===== src/rtl/uart_rx_bridge.sv =====
// UART receiver with a small byte FIFO toward the Wrapper.
// Define UART_RX_PARITY_EN for 8E1 framing; the default build is 8N1.
module uart_rx_bridge #(
    parameter int unsigned CLKS_PER_BIT = 868,
    parameter int unsigned FIFO_DEPTH   = 4
) (
    input  logic       CLK,
    input  logic       RESET,
    input  logic       RX,
    output logic [7:0] UART_RX,
    output logic       UART_RX_valid,
    input  logic       UART_RX_ack,
    output logic       frame_err,
    output logic       parity_err,
    output logic       overrun
);

    localparam int unsigned CNT_W = $clog2(CLKS_PER_BIT);
    localparam int unsigned AW    = $clog2(FIFO_DEPTH);
    localparam logic [CNT_W-1:0] BIT_LAST  = CNT_W'(CLKS_PER_BIT - 1);
    localparam logic [CNT_W-1:0] HALF_LAST = CNT_W'(CLKS_PER_BIT / 2 - 1);
    localparam logic [AW:0]      FULL_CNT  = (AW + 1)'(FIFO_DEPTH);

`ifdef UART_RX_PARITY_EN
    typedef enum logic [2:0] {IDLE, START, DATA, PARITY, STOP} state_t;
`else
    typedef enum logic [2:0] {IDLE, START, DATA, STOP} state_t;
`endif

    state_t           state, state_n;
    logic             rx_meta, rx_sync, rx_prev;
    logic [1:0]       settle;
    logic             armed;
    logic [CNT_W-1:0] clk_cnt;
    logic [2:0]       bit_idx;
    logic [7:0]       shift;
    logic [7:0]       mem [FIFO_DEPTH];
    logic [AW-1:0]    wr_ptr, rd_ptr;
    logic [AW:0]      count;

    logic fall, bit_tick, half_tick;
    logic cnt_clr, shift_en, push_req, frame_evt;
    logic full, pop, push_ok, overrun_evt;
`ifdef UART_RX_PARITY_EN
    logic parity_evt, par_bad;
`endif

    assign fall      = rx_prev & ~rx_sync;
    assign bit_tick  = (clk_cnt == BIT_LAST);
    assign half_tick = (clk_cnt == HALF_LAST);

    assign full        = (count == FULL_CNT);
    assign pop         = UART_RX_ack & UART_RX_valid;
    assign push_ok     = push_req & (~full | pop);
    assign overrun_evt = push_req & full & ~pop;

    assign UART_RX_valid = (count != '0);
    assign UART_RX       = UART_RX_valid ? mem[rd_ptr] : '0;

    always_ff @(posedge CLK or posedge RESET) begin
        if (RESET) state <= IDLE;
        else       state <= state_n;
    end

    always_comb begin
        state_n   = state;
        cnt_clr   = 1'b0;
        shift_en  = 1'b0;
        push_req  = 1'b0;
        frame_evt = 1'b0;
`ifdef UART_RX_PARITY_EN
        parity_evt = 1'b0;
`endif
        case (state)
            IDLE: begin
                if (armed && fall) begin
                    state_n = START;
                    cnt_clr = 1'b1;
                end
            end
            START: begin
                if (half_tick) begin
                    cnt_clr = 1'b1;
                    state_n = rx_sync ? IDLE : DATA;
                end
            end
            DATA: begin
                if (bit_tick) begin
                    cnt_clr  = 1'b1;
                    shift_en = 1'b1;
                    if (bit_idx == 3'd7) begin
`ifdef UART_RX_PARITY_EN
                        state_n = PARITY;
`else
                        state_n = STOP;
`endif
                    end
                end
            end
`ifdef UART_RX_PARITY_EN
            PARITY: begin
                if (bit_tick) begin
                    cnt_clr    = 1'b1;
                    parity_evt = (rx_sync != ^shift);
                    state_n    = STOP;
                end
            end
`endif
            STOP: begin
                if (bit_tick) begin
                    state_n = IDLE;
                    if (rx_sync) begin
`ifdef UART_RX_PARITY_EN
                        push_req = ~par_bad;
`else
                        push_req = 1'b1;
`endif
                    end else begin
                        frame_evt = 1'b1;
                    end
                end
            end
            default: state_n = IDLE;
        endcase
    end

    // Clearing 'armed' on a bad stop bit makes IDLE ignore the line until it idles high again.
    always_ff @(posedge CLK or posedge RESET) begin
        if (RESET) begin
            rx_meta   <= 1'b1;
            rx_sync   <= 1'b1;
            rx_prev   <= 1'b1;
            settle    <= '0;
            armed     <= 1'b0;
            clk_cnt   <= '0;
            bit_idx   <= '0;
            shift     <= '0;
            frame_err <= 1'b0;
            overrun   <= 1'b0;
            wr_ptr    <= '0;
            rd_ptr    <= '0;
            count     <= '0;
            for (int unsigned i = 0; i < FIFO_DEPTH; i++) mem[i] <= '0;
        end else begin
            rx_meta <= RX;
            rx_sync <= rx_meta;
            rx_prev <= rx_sync;
            settle  <= {settle[0], 1'b1};
            if (frame_evt)                armed <= 1'b0;
            else if (settle[1] && rx_sync) armed <= 1'b1;

            clk_cnt <= cnt_clr ? '0 : clk_cnt + 1'b1;
            if (state == IDLE && cnt_clr) bit_idx <= '0;
            else if (shift_en)            bit_idx <= bit_idx + 3'd1;
            if (shift_en) shift <= {rx_sync, shift[7:1]};

            frame_err <= frame_evt;
            overrun   <= overrun_evt;

            if (push_ok) begin
                mem[wr_ptr] <= shift;
                wr_ptr      <= wr_ptr + 1'b1;
            end
            if (pop) rd_ptr <= rd_ptr + 1'b1;
            case ({push_ok, pop})
                2'b10:   count <= count + 1'b1;
                2'b01:   count <= count - 1'b1;
                default: count <= count;
            endcase
        end
    end

`ifdef UART_RX_PARITY_EN
    always_ff @(posedge CLK or posedge RESET) begin
        if (RESET) begin
            par_bad    <= 1'b0;
            parity_err <= 1'b0;
        end else begin
            parity_err <= parity_evt;
            if (parity_evt)         par_bad <= 1'b1;
            else if (state == IDLE) par_bad <= 1'b0;
        end
    end
`else
    assign parity_err = 1'b0;
`endif

endmodule


===== config.mk =====
export PLATFORM = asap7
export DESIGN_NAME = uart_rx_bridge
export DESIGN_NICKNAME = d
export VERILOG_FILES = /design/src/rtl/uart_rx_bridge.sv
export SDC_FILE = /design/constraint.sdc
export NUM_CORES = 1
export LEC_CHECK = 0
export ABC_AREA = 1
export CAP_MARGIN = 15
export CORE_MARGIN = 1
export CORE_UTILIZATION = 65
export CORNER = TC
export DETAILED_ROUTE_END_ITERATION = 8
export DONT_BUFFER_PORTS = 1
export HOLD_SLACK_MARGIN = 8.0
export PLACE_DENSITY = 0.84
export SLEW_MARGIN = 20
export SYNTH_ARGS = -nofsm -noshare
export SYNTH_HDL_FRONTEND = slang
export SYNTH_SLANG_ARGS = --single-unit

===== constraint.sdc =====
# times in ps, capacitances in fF
create_clock -name CLK -period 390 [get_ports CLK]
set_input_delay 0 -clock CLK [delete_from_list [all_inputs] [get_ports CLK]]
set_output_delay 0 -clock CLK [all_outputs]
set_load 2 [all_outputs]

=== Word level (Yosys, flattened, before mapping) ===
Cells that the tools add are included.

* Register bits: 71
* Bits of input ports: 4

* Eq/ne operators: 14
* Order comparisons: 3
* Muxes and demuxes: 31
* Add/sub/neg operators: 6
* Bitwise logic cells: 11
* Reduce and logical (&&, ||, !) cells: 10

{| class="wikitable"
|+ Operators by type and width
! operator !! number
|-
| bitwise mux 32 bit || 1
|-
| 2-to-1 mux 8 bit || 4
|-
| 2-to-1 mux 3 bit || 7
|-
| binary-select mux 8 bit (select 2 bit) || 1
|-
| demux 8 bit (select 2 bit) || 1
|-
| 2-to-1 mux 1 bit || 12
|-
| one-hot mux 3 bit (4 select lines) || 1
|-
| adder 10 x 1 -> 10 bit (second input constant) || 1
|-
| equality test 10 bit (second input constant) || 1
|-
| equality test 10 x 9 -> 1 bit (second input constant) || 1
|-
| 2-to-1 mux 10 bit || 1
|-
| != test 2 bit (second input constant) || 5
|-
| adder 3 x 1 -> 3 bit (second input constant) || 2
|-
| equality test 3 x 2 -> 1 bit (second input constant) || 2
|-
| equality test 3 bit (second input constant) || 2
|-
| >= comparator 3 bit (second input constant) || 2
|-
| inverter 2 -> 3 bit || 2
|-
| one-hot mux 3 bit (2 select lines) || 1
|-
| nonzero test 2 bit || 3
|-
| bitwise AND 1 bit || 5
|-
| AND reduction 5 bit || 1
|-
| adder 2 x 1 -> 2 bit (second input constant) || 2
|-
| logical AND 1 bit || 4
|-
| equality test 3 x 1 -> 1 bit (second input constant) || 1
|-
| 10 further kinds || 12
|}

=== Logic depth before layout (Yosys ltp) ===
Gate-level depths: netlist (run 1).

* Depth after elaboration: 7
* Mapped depth: 10
* Gate-level depth less buffers: 9

=== Worst setup path after synthesis (run 1) ===
OpenSTA, ideal clock, no wires.

* Kind: register to register
* From: register clk_cnt[7]
* To: register count[0]
* Required time: 361.6 ps
* Buffers on the path: 1
* Stages on the path, launching flop included: 10
* Slack: 114.4 ps
* Period minus slack after synthesis: 275.6 ps
* Data arrival time: 247.2 ps
* Setup time: 28.4 ps
* Cell sequence: DFFASRHQNx1 -> INVx2 -> NOR2x1 -> NAND2x2 -> NOR2x1 -> BUFx3 -> AOI21x1 -> INVx1 -> NAND2x2 -> XNOR2x1

* Word-level cells in the longest chain between the ends: 6

{| class="wikitable"
|+ Ends and longest elaborated chain
! what !! line !! source
|-
| start, declared || 34 || <nowiki>logic [CNT_W-1:0] clk_cnt;</nowiki>
|-
| start signal, assigned || 152 || <nowiki>clk_cnt <= cnt_clr ? '0 : clk_cnt + 1'b1;</nowiki>
|-
| equality test 10 bit (*) || 49 || <nowiki>assign bit_tick = (clk_cnt == BIT_LAST);</nowiki>
|-
| 2-to-1 mux 1 bit (*) || 110 || <nowiki>if (bit_tick) begin</nowiki>
|-
| 2-to-1 mux 1 bit (*) || 74 || <nowiki>case (state)</nowiki>
|-
| bitwise AND 1 bit (*) || 54 || <nowiki>assign push_ok = push_req & (~full | pop);</nowiki>
|-
| equality test 2 x 1 -> 1 bit or equality test 2 bit (tied branches) || 165 || <nowiki>case ({push_ok, pop})</nowiki>
|-
| one-hot mux 3 bit (2 select lines) or nonzero test 2 bit (tied branches) || -- ||
|-
| end signal, assigned || 166 || <nowiki>2'b10: count <= count + 1'b1;</nowiki>
|-
| end signal, assigned || 167 || <nowiki>2'b01: count <= count - 1'b1;</nowiki>
|-
| end signal, assigned || 168 || <nowiki>default: count <= count;</nowiki>
|-
| end, declared || 39 || <nowiki>logic [AW:0] count;</nowiki>
|}

Mark *: on every way between the ends. The rest lies on a longest branch, timed or not.
A chain may end at the register's enable or synchronous reset.

=== Worst setup path in the final report (run 1) ===
* From: register count[0]
* To: output UART_RX[6]

* Word-level cells in the longest chain between the ends: 2

{| class="wikitable"
|+ Ends and longest elaborated chain
! what !! line !! source
|-
| nonzero test 3 bit || 57 || <nowiki>assign UART_RX_valid = (count != '0);</nowiki>
|-
| named net UART_RX_valid || 11 || <nowiki>output logic UART_RX_valid,</nowiki>
|-
| 2-to-1 mux 8 bit || 58 || <nowiki>assign UART_RX = UART_RX_valid ? mem[rd_ptr] : '0;</nowiki>
|-
| end, declared || 10 || <nowiki>output logic [7:0] UART_RX,</nowiki>
|}

The timed path passes the listed nets, and every way through them passes these cells.

==> results_dict.tcl, run 1 <==
set metrics [dict create \
    relSlewSlack 0.452 \
    yosys.area.top_type "DFFASRHQNx1" \
    n_fill_cell 386 \
    rows 33 \
    portBuffers 0 \
    die-area_um2 126 \
    finalClockSkew_ps 5.93 \
    cts-resized-gates 0 \
    grt_pass1_vias 3248 \
    cp_max_fo 8 \
    yosys_warnings 1 \
    antenna_cells 0 \
    cts_root_buffer "BUFx2" \
    start_util 0.679 \
    maxCapViolations 0 \
    htree_levels 3 \
    synth.distinct_cells 29 \
    startpoint "count[0]" \
    chipHeight_um 11.2 \
    grt_usage 0.0946 \
    ir_drop_v 0.00360 \
    gr-usage-m3 0.211 \
    clockBufferDepth 2 \
    yosysTopAreaCellShare 0.478 \
    gp_congestion 0.559 \
    syn_area_per_cell_um2 0.147 \
    postCtsHoldBufs 16 \
    gr-max-usage-layer "M3" \
    cts_sinks 70 \
    combPwrFrac 0.420 \
    drive_above_1_share 0.163 \
    worstPathRequired_ps 390 \
    outcome "finished, final reports clean" \
    switching_power_mw 0.243 \
    setup_tns_ps 0 \
    hold_slack_ps 10.7 \
    dr.pass1.iters 4 \
    dp_hpwl_um 658 \
    critPathCapture "UART_RX[6]" \
    synth-main-ff-cell "DFFASRHQNx1" \
    grt_max_degree 41 \
    grt_first_pass_wirelength_um 1530 \
    clk_pin_slew_ps 36 \
    grt-ovfl-total 0 \
    leakage_nw 40.4 \
    ys_top_cells_by_area "DFFASRHQNx1 (48%), OAI21x1 (16%), AO21x1 (6.9%), INVx1 (4.4%), AOI21x1 (3.4%)" \
    post-route-period-util 0.808 \
    syn_area_um2 55.5 \
    globalRoutem4Util 0.0210 \
    hp-class "primary input to register" \
    drtIter0Drc 38 \
    power_density_nw_per_um2 9200 \
    synthCells 378 \
    vias_per_cell 6.44 \
    area_delta_synth_final_pct 11.2 \
    path_class "register to primary output" \
    worst_pin_slew_ps 175 \
    r2r-start "clk_cnt[6]" \
    cp.arrival_ps 315 \
    final-hold-violation-count 0 \
    use_m2 0.209 \
    swShare 0.428 \
    tritoncts "done" \
    die-width_um 11.2 \
    final_max_slew_viol_count 0 \
    fin_area_um2 61.8 \
    ff2ff_setup_slack_ps 80 \
    nNetsFinal 461 \
    wl_per_cell_um 1.71 \
    core_area_um2 81.8 \
    p_int_mw 0.325 \
    power_frac_clock 0.223 \
    placed_cell_area_um2 59.2 \
    clock_latency_ps 63 \
    crit_path_end_kind "primary output" \
    worstSetupStartpointType "register" \
    power_mw 0.568 \
    pin_count 16 \
    setup_viol 0 \
    rsz0062_at_grt "false" \
    antenna_left 0 \
    min_period_ps 315 \
    rr_endpoint "mem[8]" \
    async_flop_share 1.00 \
    cts_buffers 9 \
    yosys_register_bits 70 \
    p_seq_frac 0.357 \
    cts_setup_buffers 0 \
    synth_top_cells_by_count "OAI21x1 (75), DFFASRHQNx1 (70), INVx1 (56)" \
    rr_worst_depth 7 \
    remaining_drc_errors 0 \
    synth.most_common_cell "OAI21x1" \
    via_count 3394 \
    seq_area_frac_synth 0.478 \
    routed_wl_um 903 \
    fmax_ghz 3.18 \
]
==> metrics by stage <==
| stage | worst slack (ps) | std cells | util |
|---|---|---|---|
| finish | 75.0 | 527 | 0.755 |
| global route | 57.4 | 527 | 0.755 |
| CTS | 77.4 | 527 | 0.755 |
| detailed placement | 88.9 | 496 | 0.724 |
| global placement | 90.0 | 496 | 0.724 |
| floorplan | 114 | 448 | - |
==> cells in the final DEF, fill, tap and decap left out, types with 2 or more instances in the layout <==
master and n:
AOI21x1 16, XOR2x2 8, BUFx2 25, NAND2x2 6, INVx1 55, BUFx10 2, AO21x1 44, TIEHIx1 71
DFFASRHQNx1 70, BUFx3 3, OR3x1 6, NAND2x1 12, NOR2x2 2, INVx4 2, INVx2 6, NOR3x1 6
AND4x1 3, AND3x1 4, AND2x2 9, OAI21x1 75, NOR2x1 20, OA21x2 5
==> worst min-delay path by stage <==
stage	start	end	slack, ps	depth (start not counted)
3_5_place_dp	RX	rx_meta	-10	0
2_1_floorplan	RX	rx_meta	-10	0
4_1_cts	UART_RX_ack	overrun	8	5
5_1_grt	UART_RX_ack	overrun	9	5
3_3_place_gp	RX	rx_meta	-10	0
6_report	UART_RX_ack	overrun	11	5
==> sequential cells by signal, indices dropped and copies added (netlist names) <==
name and flops:
count 3, clk_cnt 10, armed 1, rx_meta 1
shift 8, frame_err 1, rd_ptr 2, rx_prev 1
rx_sync 1, state 2, wr_ptr 2, bit_idx 3
settle 2, overrun 1, mem 32
==> routing by layer <==
metal / part of all wire / wire (µm) / up-vias
M1: - / - / 1300
M4: 0.087 / 79 / 20
M6: 0 / 0 / 0
M2: 0.34 / 305 / 1903
M3: 0.56 / 504 / 171
M5: 0.016 / 14 / 0
M7: 0 / 0 / -
==> worst max-delay path, stage by stage, from the launching register on <==
cell         delay, ps
DFFASRHQNx1         81
NAND2x1             31
INVx1               24
NAND2x2             25
INVx1               48
AOI21x1             38
==> cell type report <==
| class | instances | area, µm² | area share |
|---|---|---|---|
| sequential | 70 | 26.5 | 0.430 |
| clock buffer | 11 | 1.06 | 0.0172 |
| timing repair buffer | 20 | 1.57 | 0.0255 |
| clock inverter | 4 | 0.350 | 0.00566 |
| multi-input combinational | 223 | 24.4 | 0.395 |
| inverter | 61 | 2.76 | 0.0446 |
| tie | 72 | 3.15 | 0.0510 |
| tap | 66 | 1.92 | 0.0312 |
==> power groups by stage <==
stage | clock network [mW] | registers (mW) | logic (mW)
finish | 0.127 | 0.203 | 0.239
global route | 0.133 | 0.205 | 0.251
CTS | 0.128 | 0.202 | 0.239
detailed placement | 0 | 0.207 | 0.233
global placement | 0 | 0.207 | 0.230
floorplan | 0 | 0.203 | 0.214
==> kinds of logic (layout without fill, tap and decap cells) <==
group | after synthesis | after routing | share of synthesized area
buffers and inverters | 83 | 96 | 0.0809
XOR/XNOR | 10 | 10 | 0.0291
other | 2 | 72 | 0.00158
flip-flops | 70 | 70 | 0.478
AO/OA/AOI/OAI | 140 | 140 | 0.270
AND/OR/NAND/NOR | 73 | 73 | 0.141
Power figures use the tool's default switching activity.
==> run 2: changes to the inputs <==
- CORE_UTILIZATION: 65 -> 63
- PLACE_DENSITY: 0.84 -> 0.81
- clock period: 390 -> 292 ps (I/O delays scaled with it)
==> results_dict.tcl, run 2 (synthesized netlist as in run 1, its figures left out) <==
set metrics [dict create \
    htree_levels 3 \
    drive_above_1_share 0.199 \
    fin_ws_ps 10.3 \
    tritoncts "done" \
    gr-usage-m3 0.218 \
    clock_latency_ps 63 \
    power_mw 0.796 \
    fin_area_um2 63.7 \
    p_seq_frac 0.319 \
    largest_register_ffs 32 \
    cts_sinks 70 \
    final_cell_mix "OAI21x1 (75), TIEHIx1 (71), DFFASRHQNx1 (70)" \
    switching_power_mw 0.332 \
    cp.arrival_ps 324 \
    final_max_slew_viol_count 0 \
    clockBufferDepth 2 \
    die-area_um2 130 \
    via_count 3465 \
    worstSetupStartpointType "register" \
    gp_congestion 0.562 \
    worst_pin_slew_ps 125 \
    final_common_cell "OAI21x1" \
    chipHeight_um 11.4 \
    area_delta_synth_final_pct 14.6 \
    relSlewSlack 0.610 \
    nNetsFinal 476 \
    dp_hpwl_um 667 \
    setup_tns_ps 0 \
    wl_per_cell_um 1.67 \
    hp-class "primary input to register" \
    use_m2 0.201 \
    ir_drop_v 0.00485 \
    finalClockSkew_ps 5.70 \
    crit_path_end_kind "register" \
    post-place-ws_ps 0.0774 \
    dr.pass1.iters 3 \
    rsz0062_at_grt "false" \
    remaining_drc_errors 0 \
    cts_buffers 9 \
    p_int_mw 0.464 \
    combPwrFrac 0.457 \
    dr_wl_m4_um 61 \
    globalRoutem4Util 0.0166 \
    pin_count 16 \
    post-route-period-util 0.965 \
    wl_m3_um 530 \
    grt-ovfl-total 0 \
    cts_root_buffer "BUFx2" \
    setup_viol 0 \
    wl_m2_um 300 \
    maxCapViolations 0 \
    grt_usage 0.0952 \
    power_frac_clock 0.224 \
    antenna_left 0 \
    vias_per_cell 6.36 \
    grt_max_degree 49 \
    antenna_cells 0 \
    cp_max_fo 8 \
    path_class "register to register" \
    leakage_nw 43.8 \
    portBuffers 0 \
    drtIter0Drc 55 \
    rows 34 \
    top_register "mem" \
    grt_first_pass_wirelength_um 1550 \
    start_util 0.648 \
    swShare 0.417 \
    grt_pass1_vias 3321 \
    placed_cell_area_um2 60.2 \
    power_density_nw_per_um2 12500 \
    die-width_um 11.4 \
    gr-max-usage-layer "M3" \
    routed_wl_um 910 \
    fmax_ghz 3.55 \
    min_period_ps 282 \
    final-hold-violation-count 0 \
    outcome "finished, final reports clean" \
    worstPathRequired_ps 335 \
    core_area_um2 85.8 \
    clk_pin_slew_ps 39 \
    top_regs "mem x32, clk_cnt x10, shift x8" \
]
## run 2: area by class of cell
class	count	area [µm²]
clock buffer	12	1.21
clock inverter	4	0.335
fill	443	22.1
inverter	61	2.78
multi-input combinational	223	24.5
sequential	70	26.5
tap	68	1.98
tie	72	3.15
timing repair buffer	35	3.19
## run 2: path summary, 6_finish.rpt
path | endpoint | from | depth (start not counted) | slack [ps]
setup / recovery | mem[10] | clk_cnt[9] | 7 | 10
hold / removal | rd_ptr[1] | UART_RX_ack | 6 | 14
setup reg to reg | mem[10] | clk_cnt[9] | 7 | 10
hold reg to reg | settle[1] | settle[0] | 1 | 45
max in group asynchronous | rx_prev | RESET | 7 | 192
min in group asynchronous | rd_ptr[1] | RESET | 7 | 26
## run 2: critical path: stages (launching register included)
cell	delay [ps]
DFFASRHQNx1	72
INVx2	17
AND2x2	26
NAND2x2	15
NOR3x2	21
NAND2x2	25
OR3x2	61
OAI21x1	18
## run 2: per-layer routing
layer	share of wire	vias to the layer above
M1	-	1331
M7	0	-
M5	0.021	0
M6	0	0
M3	0.58	165
M4	0.067	23
M2	0.33	1946
## run 2: power by group through the flow
| stage | logic, mW | clock network (mW) | registers [mW] |
|---|---|---|---|
| 3_3_place_gp | 0.340 | 0 | 0.262 |
| 5_1_grt | 0.384 | 0.188 | 0.256 |
| 6_report | 0.364 | 0.178 | 0.254 |
| 4_1_cts | 0.353 | 0.180 | 0.256 |
| 3_5_place_dp | 0.344 | 0 | 0.263 |
| 2_1_floorplan | 0.286 | 0 | 0.271 |
## run 2: timing repair
item | in CTS | in global routing
endpoints found under the hold margin | 79 | 0
pin swaps | 0 | 5
gates resized for setup | 1 | 7
setup endpoints to repair | 13 | 37
setup buffers | 2 | 3
hold buffers | 17 | 0
## run 2: through the flow
step / instances / util / hold slack, ps
after floorplan: 448 / - / -10.4
after global placement: 507 / 0.701 / -10.3
after detailed placement: 507 / 0.701 / -10.3
after CTS: 542 / 0.737 / 11.2
after global routing: 545 / 0.742 / 10.1
final: 545 / 0.742 / 14.3
